`config.mk`:
```
export PLATFORM = ihp-sg13g2
export DESIGN_NAME = spi_frame_sender
export DESIGN_NICKNAME = d
export VERILOG_FILES = /design/src/rtl/spi_frame_sender_pkg.sv /design/src/rtl/spi_phase_timer.sv /design/src/rtl/spi_frame_sender.sv
export SDC_FILE = /design/constraint.sdc
export NUM_CORES = 1
export LEC_CHECK = 0
export ABC_AREA = 1
export BUFFER_PORTS_ARGS = -buffer_cell sg13g2_buf_2
export CAP_MARGIN = 20
export CORE_MARGIN = 20
export CORE_UTILIZATION = 40
export CTS_CLUSTER_DIAMETER = 150
export DETAILED_ROUTE_END_ITERATION = 8
export GPL_TIMING_DRIVEN = 0
export PLACE_DENSITY = 0.66
export SYNTH_ARGS = -nofsm -noshare
export SYNTH_HDL_FRONTEND = slang
export SYNTH_SLANG_ARGS = --single-unit
```
`constraint.sdc`:
```
create_clock -name clk -period 1.4 [get_ports clk]
set_input_delay 0.28 -clock clk [delete_from_list [all_inputs] [get_ports clk]]
set_output_delay 0.28 -clock clk [all_outputs]
set_load 0.05 [all_outputs]
```
`src/rtl/spi_frame_sender_pkg.sv`:
```
// Shared constants and state encoding for the hub75 SPI frame sender.
package spi_frame_sender_pkg;

  localparam int unsigned BITS_PER_PIXEL_DEF = 32;
  localparam int unsigned PANEL_WIDTH        = 64;
  localparam int unsigned PANEL_HEIGHT       = 32;
  localparam int unsigned PIXELS_DEF         = PANEL_WIDTH * PANEL_HEIGHT;
  localparam int unsigned ADDR_W_DEF         = $clog2(PIXELS_DEF);

  typedef enum logic [2:0] {
    StIdle,
    StSetup,
    StFetch,
    StLoad,
    StLow,
    StHigh,
    StTail,
    StEnd
  } state_e;

  // Counter width for values 0..n-1, never narrower than one bit.
  function automatic int unsigned width_of(input int unsigned n);
    return (n > 1) ? $clog2(n) : 1;
  endfunction

endpackage

```
`src/rtl/spi_phase_timer.sv`:
```
// Counts CLK_DIV cycles of the current SPI phase; phase_end marks the last one.
module spi_phase_timer
  import spi_frame_sender_pkg::*;
#(
  parameter int unsigned CLK_DIV = 1
) (
  input  logic clk,
  input  logic reset,
  input  logic clear,
  output logic phase_end
);

  localparam int unsigned CntW = width_of(CLK_DIV);
  localparam logic [CntW-1:0] LastCnt = CntW'(CLK_DIV - 1);

  logic [CntW-1:0] cnt_q;

  // Saturates at the last count so a held state keeps phase_end asserted.
  always_ff @(posedge clk or posedge reset) begin
    if (reset) begin
      cnt_q <= '0;
    end else if (clear) begin
      cnt_q <= '0;
    end else if (!phase_end) begin
      cnt_q <= cnt_q + 1'b1;
    end
  end

  assign phase_end = (cnt_q == LastCnt);

endmodule

```
`src/rtl/spi_frame_sender.sv`:
```
// SPI master streaming one frame of pixel words, MSB first, into the hub75 controller.
module spi_frame_sender
  import spi_frame_sender_pkg::*;
#(
  parameter int unsigned BITS_PER_PIXEL = BITS_PER_PIXEL_DEF,
  parameter int unsigned PIXELS         = PIXELS_DEF,
  parameter int unsigned CLK_DIV        = 1,
  parameter int unsigned ADDR_W         = ADDR_W_DEF
) (
  input  logic                      clk,
  input  logic                      reset,
  input  logic                      start,
  input  logic                      abort,
  output logic                      busy,
  output logic                      done,
  output logic                      pix_rd,
  output logic [ADDR_W-1:0]         pix_addr,
  input  logic [BITS_PER_PIXEL-1:0] pix_data,
  output logic                      spi_clk,
  output logic                      spi_mosi,
  output logic                      spi_ss
);

  localparam int unsigned BitW = width_of(BITS_PER_PIXEL);
  localparam logic [BitW-1:0]   LastBit = BitW'(BITS_PER_PIXEL - 1);
  localparam logic [ADDR_W-1:0] LastPix = ADDR_W'(PIXELS - 1);

  state_e                    state_q, state_d;
  logic [ADDR_W-1:0]         pix_cnt_q, pix_cnt_d;
  logic [BitW-1:0]           bit_cnt_q, bit_cnt_d;
  logic [BITS_PER_PIXEL-1:0] shreg_q, shreg_d;
  logic                      phase_end;
  logic                      timer_clear;

  // Every state entry restarts the phase count.
  assign timer_clear = (state_d != state_q);

  spi_phase_timer #(
    .CLK_DIV(CLK_DIV)
  ) u_phase_timer (
    .clk      (clk),
    .reset    (reset),
    .clear    (timer_clear),
    .phase_end(phase_end)
  );

  always_ff @(posedge clk or posedge reset) begin
    if (reset) begin
      state_q   <= StIdle;
      pix_cnt_q <= '0;
      bit_cnt_q <= '0;
      shreg_q   <= '0;
    end else begin
      state_q   <= state_d;
      pix_cnt_q <= pix_cnt_d;
      bit_cnt_q <= bit_cnt_d;
      shreg_q   <= shreg_d;
    end
  end

  always_comb begin
    state_d   = state_q;
    pix_cnt_d = pix_cnt_q;
    bit_cnt_d = bit_cnt_q;
    shreg_d   = shreg_q;
    unique case (state_q)
      StIdle: begin
        pix_cnt_d = '0;
        bit_cnt_d = '0;
        if (start) state_d = StSetup;
      end
      StSetup: begin
        if (phase_end) state_d = StFetch;
      end
      StFetch: begin
        state_d = StLoad;
      end
      StLoad: begin
        shreg_d   = pix_data;
        bit_cnt_d = '0;
        state_d   = StLow;
      end
      StLow: begin
        if (phase_end) state_d = StHigh;
      end
      StHigh: begin
        if (phase_end) begin
          if (bit_cnt_q != LastBit) begin
            shreg_d   = shreg_q << 1;
            bit_cnt_d = bit_cnt_q + 1'b1;
            state_d   = StLow;
          end else if (pix_cnt_q != LastPix) begin
            pix_cnt_d = pix_cnt_q + 1'b1;
            state_d   = StFetch;
          end else begin
            state_d = StTail;
          end
        end
      end
      StTail: begin
        if (phase_end) state_d = StEnd;
      end
      StEnd: begin
        state_d = StIdle;
      end
      default: begin
        state_d = StIdle;
      end
    endcase
    // Abort drops the frame without passing through END, so no done pulse.
    if (abort && (state_q != StIdle)) state_d = StIdle;
  end

  always_comb begin
    busy     = (state_q != StIdle);
    done     = (state_q == StEnd);
    pix_rd   = (state_q == StFetch);
    pix_addr = pix_cnt_q;
    spi_clk  = (state_q == StHigh);
    spi_ss   = (state_q == StIdle) || (state_q == StEnd);
    spi_mosi = ((state_q == StLow) || (state_q == StHigh)) ? shreg_q[BITS_PER_PIXEL-1] : 1'b0;
  end

endmodule

```
==> results of run 1 <==
where the power goes:
group	internal (mW)	switching (mW)	total, mW
Clock	0.248	0.329	0.577
Combinational	0.691	0.779	1.47
Sequential	2.67	0.175	2.85
final cells by class:
type | count | area (um2) | share of cell area
inverter | 24 | 134 | 0.0222
clock buffer | 9 | 131 | 0.0216
clock inverter | 5 | 27.2 | 0.00450
multi-input combinational | 232 | 2040 | 0.338
timing repair buffer | 103 | 1020 | 0.169
sequential | 51 | 2510 | 0.415
buffer | 18 | 181 | 0.0300
cells in the mapped netlist:
library cell     count
sg13g2_nand2_1      67
sg13g2_o21ai_1      65
sg13g2_dfrbpq_1     51
sg13g2_nand2b_1     30
sg13g2_inv_1        24
sg13g2_nor2_1       21
sg13g2_buf_1        16
sg13g2_nand3_1      15
sg13g2_nor3_1       15
sg13g2_a21oi_1       8
sg13g2_nand2_2       4
sg13g2_nand4_1       2
sg13g2_nor2b_1       2
sg13g2_nor3_2        2
sg13g2_and3_1        1
sg13g2_buf_4         1
sg13g2_buf_8         1
worst paths after layout:
path	start	to	slack, ns
max	pix_addr[0]	pix_addr[8]	0.05
min	pix_data[0]	shreg_q[0]	0.24
max reg2reg	pix_addr[0]	pix_addr[8]	0.05
min reg2reg	shreg_q[22]	shreg_q[22]	0.29
max in group asynchronous	reset	shreg_q[3]	0.35
min in group asynchronous	reset	pix_addr[5]	0.45
routing by layer:
layer / up-vias / wire length (um) / global-route usage
Metal5: - / 0 / 0
Metal4: 0 / 331 / 0.000423
Metal3: 64 / 4690 / 0.103
Metal2: 1091 / 5420 / 0.156
Metal1: 1334 / - / -
flip-flops by register name, summed over array words and instances, names as in the netlist:
name / count
pix_addr: 11
bit_cnt_q: 5
state_q: 3
shreg_q: 32
stage by stage:
| stage | power [mW] | hold slack, ns | setup TNS [ns] | util |
|---|---|---|---|---|
| final | 4.90 | 0.239 | 0 | 0.527 |
| after global routing | 5.13 | 0.223 | -0.493 | 0.527 |
| after CTS | 4.72 | 0.227 | 0 | 0.503 |
| after detailed placement | 4.08 | 0.279 | -6.64 | 0.473 |
| after global placement | 3.98 | 0.275 | -23.05 | 0.456 |
| after floorplan | 3.69 | 0.265 | 0 | - |
cells by family after synthesis:
group	count (synthesis)	synth area share
compound gates	73	0.139
simple gates	159	0.276
buf+inv	42	0.0599
flops	51	0.525
critical path, cell delays in order, from the launching register on:
cell             delay [ns]
sg13g2_dfrbpq_2        0.20
sg13g2_nand2_2         0.07
sg13g2_nor3_2          0.11
sg13g2_nand4_1         0.16
sg13g2_nor3_2          0.11
sg13g2_nand3_1         0.14
sg13g2_nand2_2         0.10
sg13g2_nand2_2         0.08
sg13g2_buf_8           0.10
sg13g2_buf_16          0.08
sg13g2_nand2_1         0.04
sg13g2_nand2_1         0.04
timing repair:
item | 4_1_cts | 5_1_grt
pin swaps | 6 | 12
setup endpoints to repair | 41 | 42
setup buffers | 18 | 11
resized for setup | 21 | 37
endpoints found under the hold margin | 0 | 0
==> flow_metrics.py, run 1 <==
metrics = {
    "setup_path": {
        "endpoint_required_time_on_the_critical_path_ns": 1.53,
        "startpoint_type": "flop",
        "worstRegToRegCells": 11,
        "timing.critical_path.arrival_ns": 1.48,
        "setup.worst_path.end_class": "flop",
        "timing.critical_path.fanout_max": 8,
        "setup.worst_path.class": "reg2reg",
    },
    "timing": {
        "skew_ns": 0.00490,
        "post-route-period-util": 0.967,
        "fanout_violations": 0,
        "maxSlewHeadroom": 0.901,
        "setup_ws_ns": 0.0462,
        "tightestPinTransition_ns": 0.249,
        "final.min_clock_period_ns": 1.35,
        "drv_slew": 0,
        "hold_viol": 0,
        "rsz0062_at_grt": "yes",
        "setup_violations": 0,
        "maxClockFrequency_ghz": 0.739,
    },
    "global_routing": {
        "grt_max_degree": 9,
        "initial_antenna_violation_count": 0,
        "via_count_of_the_first_global_routing_pass": 2538,
        "grt_pass1_wl_um": 15800,
        "global_route.usage.total": 0.0635,
        "grt.overflow.total": 0,
    },
    "finish": {
        "syn2layout_area_growth_pct": 27.2,
        "fin_cells": 442,
        "n_antenna_cell": 0,
        "fill_cells": 696,
        "final_layout_size_suffix_gt1_frac": 0.247,
        "most_common_library_cell_in_the_layout_ignoring_fill_and_taps": "sg13g2_o21ai_1",
        "nets": 475,
        "final_design_area_no_fill_um2": 6050,
        "layout_common_cells": "65 x sg13g2_o21ai_1, 58 x sg13g2_nand2_1, 53 x sg13g2_buf_1, 52 x sg13g2_buf_2, 43 x sg13g2_dfrbpq_1",
    },
    "routing": {
        "routed_length_per_placed_instance_um": 23.6,
        "postRouteAntennaNets": 0,
        "1st_iter_drt_viols": 134,
        "detail_route.first_pass.iterations": 4,
        "routed_wirelength_um": 10400,
        "avgViaCountPerCell": 5.63,
        "drc": 0,
        "detailroute.via_count": 2489,
    },
    "pwr": {
        "p_leak_nw": 366,
        "vdd_drop_max_v": 0.0107,
        "power.density_nw_per_um2": 809,
    },
    "floorplan": {
        "chipWidth_um": 149,
        "num_io_pins": 53,
        "floorplan.die.height_um": 149,
        "std_cell_rows": 28,
        "starting_density": 0.414,
        "design.die.area_um2": 22200,
        "area_inside_the_core_boundary_um2": 11500,
        "well_tap_count": 0,
    },
    "clocking": {
        "cts.sinks": 51,
        "cts_inserted_buffers": 9,
        "cts_tree": "done",
        "htree_num_levels": 3,
        "clkTransAtPathRegs_ns": 0.05,
        "max-clock-path-buffers": 2,
        "clk-insertion-delay-late_ns": 0.24,
        "cts_root_buf": "sg13g2_buf_4",
        "ctsHoldBuffers": 0,
    },
    "synthesis": {
        "synth_area_um2": 4760,
        "mappedNetlistNets": 361,
        "synthesis.area_per_instance_um2": 14.6,
        "post_synth_num_cell_types": 17,
        "post_synth_main_area_contributors": "sg13g2_dfrbpq_1 53%, sg13g2_o21ai_1 12%, sg13g2_nand2_1 10%, sg13g2_nand2b_1 5.7%, sg13g2_nor2_1 3.2%",
        "synth_top_cell_area_share": 0.525,
        "yosysWarnings": 1,
        "post_synth_inst_count": 325,
        "yosys_register_bits": 51,
        "seq_area_frac_synth": 0.525,
        "post-synth-top-area-cell": "sg13g2_dfrbpq_1",
    },
    "placed_design": {
        "dp_worst_setup_slack_ns": -0.252,
        "gp_congestion": 0.530,
        "dpl.hpwl_um": 7590,
        "placed_cells": 403,
        "io_buffers": 52,
        "post_dp_cell_area_um2": 5430,
    },
    "run_status": {
        "outcome": "completed",
    },
    "run": {
        "max-cap-violations": 0,
    },
    "hold_path": {
        "min_path_type": "in2reg",
        "min_path_cells": 3,
    },
}
Note: power is estimated with default switching activity, not from simulation.
==> run 2, diff against run 1 <==
--- a/config.mk
+++ b/config.mk
@@ -13,7 +13,8 @@
 export CTS_CLUSTER_DIAMETER = 150
 export DETAILED_ROUTE_END_ITERATION = 8
 export GPL_TIMING_DRIVEN = 0
-export PLACE_DENSITY = 0.66
+export PLACE_DENSITY = 0.65
 export SYNTH_ARGS = -nofsm -noshare
 export SYNTH_HDL_FRONTEND = slang
+export SYNTH_HIERARCHICAL = 1
 export SYNTH_SLANG_ARGS = --single-unit
==> run 2 against run 1 <==
Global-route usage down 0.41 points. Setup slack improved by 0.014 ns. Critical path depth is 3 higher. Synthesized area grew 4.0%. Count of clock-buffer cells in the layout up 2. Combinational power shrank 10%. Final area rose by 2.9%. Power down 5.1%. Sequential share of layout area down 1.2 points. Clock power up 2%. Largest power group unchanged. Highest routed layer unchanged.
==> flow_metrics.py, run 2 <==
metrics = {
    "run_status": {
        "outcome": "completed",
    },
    "timing": {
        "final.min_clock_period_ns": 1.34,
        "skew_ns": 0.00668,
        "fanout_violations": 0,
        "maxSlewHeadroom": 0.902,
        "tightestPinTransition_ns": 0.246,
        "post-route-period-util": 0.957,
        "maxClockFrequency_ghz": 0.746,
        "rsz0062_at_grt": "yes",
        "setup-tns-final_ns": 0,
        "setup_violations": 0,
        "setup_ws_ns": 0.0600,
        "drv_slew": 0,
        "hold_viol": 0,
    },
    "finish": {
        "syn2layout_area_growth_pct": 26.0,
        "register_area_um2": 2510,
        "fill_cells": 703,
        "max_flop_register": "shreg_q",
        "largest_register_ff_count": 32,
        "layout_common_cells": "72 x sg13g2_nand2_1, 59 x sg13g2_buf_2, 56 x sg13g2_inv_1, 51 x sg13g2_nor2_1, 43 x sg13g2_dfrbpq_1",
        "n_antenna_cell": 0,
        "multiInputGateArea_um2": 2000,
        "nets": 515,
        "final_layout_size_suffix_gt1_frac": 0.236,
        "most_common_library_cell_in_the_layout_ignoring_fill_and_taps": "sg13g2_nand2_1",
    },
    "synthesis": {
        "mappedNetlistNets": 405,
        "post_synth_inst_count": 369,
        "synth_area_um2": 4950,
        "synthesis.area_per_instance_um2": 13.4,
        "yosysWarnings": 4,
    },
    "placed_design": {
        "dpl.hpwl_um": 7580,
        "io_buffers": 52,
        "dp_worst_setup_slack_ns": -0.282,
        "gp_congestion": 0.516,
    },
    "routing": {
        "detailroute.via_count": 2599,
        "routed_wirelength_um": 10100,
        "drc": 0,
        "1st_iter_drt_viols": 137,
        "wl_metal2_um": 5280,
        "metal3_length_um": 4630,
        "postRouteAntennaNets": 0,
        "detail_route.first_pass.iterations": 4,
        "wl_metal4_um": 156,
        "routed_length_per_placed_instance_um": 20.8,
        "avgViaCountPerCell": 5.37,
    },
    "global_routing": {
        "via_count_of_the_first_global_routing_pass": 2628,
        "gr-usage-metal4": 0,
        "grt_max_degree": 9,
        "initial_antenna_violation_count": 0,
        "global_route.usage.total": 0.0593,
        "grt.busiest_layer": "Metal2",
        "grt_pass1_wl_um": 15700,
        "gr-usage-metal3": 0.101,
        "grt.overflow.total": 0,
        "global_route_metal2_usage": 0.141,
    },
    "clocking": {
        "max-clock-path-buffers": 2,
        "clk-insertion-delay-late_ns": 0.24,
        "cts.sinks": 51,
        "cts_root_buf": "sg13g2_buf_4",
        "clkTransAtPathRegs_ns": 0.05,
        "ctsHoldBuffers": 0,
        "htree_num_levels": 3,
        "cts_tree": "done",
        "cts_inserted_buffers": 9,
    },
    "setup_path": {
        "timing.critical_path.arrival_ns": 1.46,
        "setup.worst_path.end_class": "flop",
        "path_delay_family": "buffers and inverters",
        "crit_path_cell_trace": "inv_1 > nor2_2 > inv_2 > nor2_2 > inv_2 > buf_2 > buf_4 > nor2_1 > nand3_1 > nand2_2 > buf_4 > buf_8 > nand2_1 > nand2_1",
        "critical_path_depth": 14,
        "cpPeakStageDelay_ns": 0.20,
        "startpoint_type": "flop",
        "r2r-start": "state_q[0]",
        "setup.worst_path.class": "reg2reg",
        "cpMaxStageDelayCell": "sg13g2_dfrbpq_2",
        "endpoint_required_time_on_the_critical_path_ns": 1.52,
        "worstRegToRegCells": 14,
        "path_buf_inv": 7,
        "timing.critical_path.fanout_max": 8,
        "origin_of_the_worst_setup_path": "state_q[0]",
    },
    "floorplan": {
        "area_inside_the_core_boundary_um2": 11700,
        "well_tap_count": 0,
        "chipWidth_um": 151,
        "floorplan.die.height_um": 151,
        "num_io_pins": 53,
        "std_cell_rows": 28,
        "design.die.area_um2": 22900,
        "starting_density": 0.421,
    },
    "hold_path": {
        "min_path_cells": 3,
        "min_path_type": "in2reg",
        "min_from": "pix_data[0]",
    },
    "pwr": {
        "vdd_drop_max_v": 0.00604,
        "p_leak_nw": 372,
        "power.density_nw_per_um2": 746,
        "intPower_mw": 3.46,
        "total_power_mw": 4.65,
        "comb_power_share": 0.284,
        "clock_power_share": 0.127,
        "p_sw_mw": 1.19,
        "sequential_fraction_of_design_power": 0.589,
        "netSwitchingFraction": 0.255,
    },
    "run": {
        "max-cap-violations": 0,
    },
}
==> run 2: final timing paths <==
kind                            slack [ns]      endpoint
worst max-delay path                  0.06   pix_addr[5]
worst min-delay path                  0.23    shreg_q[0]
worst max register to register        0.06   pix_addr[5]
worst min register to register        0.30  bit_cnt_q[4]
max in group asynchronous             0.44    shreg_q[4]
min in group asynchronous             0.39    state_q[0]
==> run 2: area by class of cell <==
class / count / area share
inverters: 58 / 0.0533
flip-flops and latches: 51 / 0.403
multi-input cells: 240 / 0.320
tie cells: 1 / 0.00116
plain buffers: 19 / 0.0320
clock buffers: 11 / 0.0233
clock inverters: 5 / 0.00437
repair buffers: 99 / 0.162
==> run 2: per-stage QoR <==
step	instances	cell area (um2)	hold WS (ns)	util
5_1_grt	484	6230	0.228	0.531
3_5_place_dp	447	5620	0.277	0.479
6_report	484	6230	0.232	0.531
4_1_cts	473	6000	0.226	0.512
3_3_place_gp	421	5430	0.274	0.462
2_1_floorplan	369	4960	0.262	-
==> run 2: what timing repair did <==
| action | CTS | global route |
|---|---|---|
| gates cloned | 0 | 0 |
| endpoints found under the setup margin | 45 | 42 |
| setup buffers | 10 | 13 |
| pin swaps | 6 | 11 |
| resized for setup | 42 | 26 |
==> run 2: metal layers <==
| metal | share of wire | vias to the layer above |
|---|---|---|
| Metal5 | 0 | - |
| Metal4 | 0.015 | 0 |
| Metal3 | 0.46 | 44 |
| Metal2 | 0.52 | 1135 |
| Metal1 | - | 1420 |
==> run 2: worst min-delay path, cell delays in order <==
cell             delay, ns
sg13g2_buf_2          0.06
sg13g2_nand2b_1       0.04
sg13g2_o21ai_1        0.04
==> run 2: power by group through the flow <==
stage | combinational (mW) | clock [mW] | sequential (mW)
2_1_floorplan | 0.763 | 0 | 2.75
3_3_place_gp | 1.02 | 0 | 2.76
3_5_place_dp | 1.10 | 0 | 2.76
4_1_cts | 1.20 | 0.612 | 2.74
5_1_grt | 1.45 | 0.663 | 2.76
6_report | 1.32 | 0.589 | 2.74
==> run 3, diff against run 2 <==
--- a/config.mk
+++ b/config.mk
@@ -8,6 +8,7 @@
 export ABC_AREA = 1
 export BUFFER_PORTS_ARGS = -buffer_cell sg13g2_buf_2
 export CAP_MARGIN = 20
+export CORE_ASPECT_RATIO = 0.75
 export CORE_MARGIN = 20
 export CORE_UTILIZATION = 40
 export CTS_CLUSTER_DIAMETER = 150
==> run 3 against run 2 <==
Core utilization increased by 3.4 points. Clock skew increased by 0.0020 ns. Routed wire length increased by 7.5%. The flow now finishes with violations (negative setup slack). Worst hold slack got worse by 0.025 ns. Via count increased by 4.4%. First-iteration DRC count increased by 2.9%. Non-clock buffer count increased by 18.
==> flow_metrics.py, run 3 (same netlist as run 2, synthesis figures left out) <==
metrics = {
    "run_status": {
        "outcome": "finished, violations left",
        "failed_checks": "negative setup slack",
    },
    "routing": {
        "detail_route.first_pass.iterations": 4,
        "avgViaCountPerCell": 5.41,
        "routed_length_per_placed_instance_um": 21.6,
        "1st_iter_drt_viols": 141,
        "detailroute.via_count": 2714,
        "routed_wirelength_um": 10800,
        "postRouteAntennaNets": 0,
        "drc": 0,
    },
    "finish": {
        "largest_register_ff_count": 32,
        "most_common_library_cell_in_the_layout_ignoring_fill_and_taps": "sg13g2_buf_2",
        "fill_cells": 666,
        "register_area_um2": 2510,
        "multiInputGateArea_um2": 2060,
        "layout_common_cells": "61 x sg13g2_buf_2, 57 x sg13g2_nand2_1, 57 x sg13g2_buf_1, 54 x sg13g2_inv_1, 50 x sg13g2_nor2_1",
        "nets": 533,
        "syn2layout_area_growth_pct": 32.8,
        "max_flop_register": "shreg_q",
        "final_layout_size_suffix_gt1_frac": 0.271,
        "final_design_area_no_fill_um2": 6570,
        "postLayoutCoreUtil": 0.565,
        "n_antenna_cell": 0,
    },
    "clocking": {
        "cts.sinks": 51,
        "clkTransAtPathRegs_ns": 0.05,
        "cts_inserted_buffers": 9,
        "cts_root_buf": "sg13g2_buf_4",
        "clk-insertion-delay-late_ns": 0.24,
        "max-clock-path-buffers": 2,
        "cts_tree": "done",
        "htree_num_levels": 3,
        "ctsHoldBuffers": 0,
    },
    "timing": {
        "rsz0062_at_grt": "yes",
        "tightestPinTransition_ns": 0.244,
        "setup_violations": 4,
        "skew_ns": 0.00871,
        "setup_ws_ns": -0.0321,
        "post-route-period-util": 1.02,
        "hold_viol": 0,
        "setup-tns-final_ns": -0.0770,
        "drv_slew": 0,
        "fanout_violations": 0,
        "maxSlewHeadroom": 0.903,
        "maxClockFrequency_ghz": 0.698,
        "final.min_clock_period_ns": 1.43,
    },
    "floorplan": {
        "well_tap_count": 0,
        "starting_density": 0.425,
        "design.die.area_um2": 23000,
        "floorplan.die.height_um": 136,
        "num_io_pins": 53,
        "area_inside_the_core_boundary_um2": 11600,
        "chipWidth_um": 168,
        "std_cell_rows": 24,
    },
    "hold_path": {
        "min_from": "pix_data[0]",
        "min_path_type": "in2reg",
    },
    "setup_path": {
        "timing.reg2reg.setup_slack_ns": -0.03,
        "timing.critical_path.arrival_ns": 1.55,
        "origin_of_the_worst_setup_path": "pix_addr[1]",
        "setup.worst_path.class": "reg2reg",
        "startpoint_type": "flop",
        "worstRegToRegCells": 13,
        "timing.critical_path.to": "pix_addr[10]",
        "timing.critical_path.fanout_max": 3,
        "setup.worst_path.end_class": "flop",
        "crit-reg2reg-capture": "pix_addr[10]",
        "endpoint_required_time_on_the_critical_path_ns": 1.52,
        "r2r-start": "pix_addr[1]",
    },
    "placed_design": {
        "gp_congestion": 0.494,
        "dpl.hpwl_um": 7670,
        "post_dp_cell_area_um2": 5620,
        "io_buffers": 52,
    },
    "global_routing": {
        "grt.overflow.total": 0,
        "via_count_of_the_first_global_routing_pass": 2781,
        "grt_pass1_wl_um": 16700,
        "initial_antenna_violation_count": 0,
        "grt_max_degree": 9,
        "global_route.usage.total": 0.0635,
    },
    "pwr": {
        "netSwitchingFraction": 0.264,
        "sequential_fraction_of_design_power": 0.566,
        "clock_power_share": 0.127,
        "p_sw_mw": 1.27,
        "vdd_drop_max_v": 0.0137,
        "power.density_nw_per_um2": 735,
        "comb_power_share": 0.306,
        "intPower_mw": 3.55,
        "p_leak_nw": 355,
    },
    "run": {
        "max-cap-violations": 0,
    },
}
run 3: changes by cell type in the layout (fill, tap and decap cells not counted), moves of 2 or more:
| cell | before | now |
|---|---|---|
| sg13g2_nand2_1 | 72 | 57 |
| sg13g2_inv_1 | 56 | 54 |
| sg13g2_nand2_2 | 5 | 20 |
| sg13g2_buf_1 | 42 | 57 |
| sg13g2_buf_4 | 16 | 13 |
| sg13g2_buf_16 | 0 | 4 |
| sg13g2_buf_2 | 59 | 61 |
run 3: area by class of cell:
type	instances	share of cell area
plain buffers	19	0.0351
tie cells	1	0.00110
multi-input cells	240	0.314
inverters	58	0.0517
flip-flops and latches	51	0.383
repair buffers	117	0.190
clock buffers	11	0.0221
clock inverters	5	0.00414
run 3: how the worst min path moves through the flow:
stage / cells past startpoint / to
detailed placement: 2 / bit_cnt_q[2]
global placement: 2 / bit_cnt_q[4]
finish: 3 / shreg_q[0]
floorplan: 2 / bit_cnt_q[4]
global route: 3 / shreg_q[0]
CTS: 3 / shreg_q[0]
run 3: worst max-delay path, cell delays in order, from the launching register on:
cell	delay [ns]
sg13g2_dfrbpq_2	0.20
sg13g2_nand2_2	0.06
sg13g2_nor3_2	0.11
sg13g2_nand4_1	0.16
sg13g2_buf_1	0.11
sg13g2_nor3_2	0.09
sg13g2_buf_1	0.10
sg13g2_buf_1	0.06
sg13g2_buf_1	0.09
sg13g2_and2_1	0.11
sg13g2_nor2_1	0.05
sg13g2_nor2_1	0.08
sg13g2_nand2_2	0.06
sg13g2_nand2_1	0.03
run 3: power groups by stage:
stage / Clock (mW) / Sequential (mW) / Combinational [mW]
final: 0.615 / 2.73 / 1.48
after global routing: 0.672 / 2.76 / 1.63
after CTS: 0.628 / 2.73 / 1.32
after detailed placement: 0 / 2.76 / 1.09
after global placement: 0 / 2.75 / 1.02
after floorplan: 0 / 2.75 / 0.763
run 3: per-layer routing:
layer   wire, um  global-route usage  vias to the layer above  share of wire
Metal5         0                   0                        -              0
Metal4       225                   0                        0          0.021
Metal3      4790               0.106                       49           0.44
Metal2      5810               0.155                     1204           0.54
Metal1         -                   -                     1461              -
run 3: per-stage QoR:
stage	total power, mW	setup WS, ns	instances	hold WS (ns)
floorplan	3.51	0.0192	369	0.262
global placement	3.77	-0.464	421	0.275
detailed placement	3.85	-0.307	447	0.283
CTS	4.67	-0.0268	490	0.195
global route	5.06	-0.106	502	0.199
finish	4.83	-0.0321	502	0.207
run 3: repair_timing:
item                       4_1_cts  5_1_grt
resized for setup               57       42
setup buffers                   32       14
pin swaps                       14       12
setup endpoints to repair       46       44
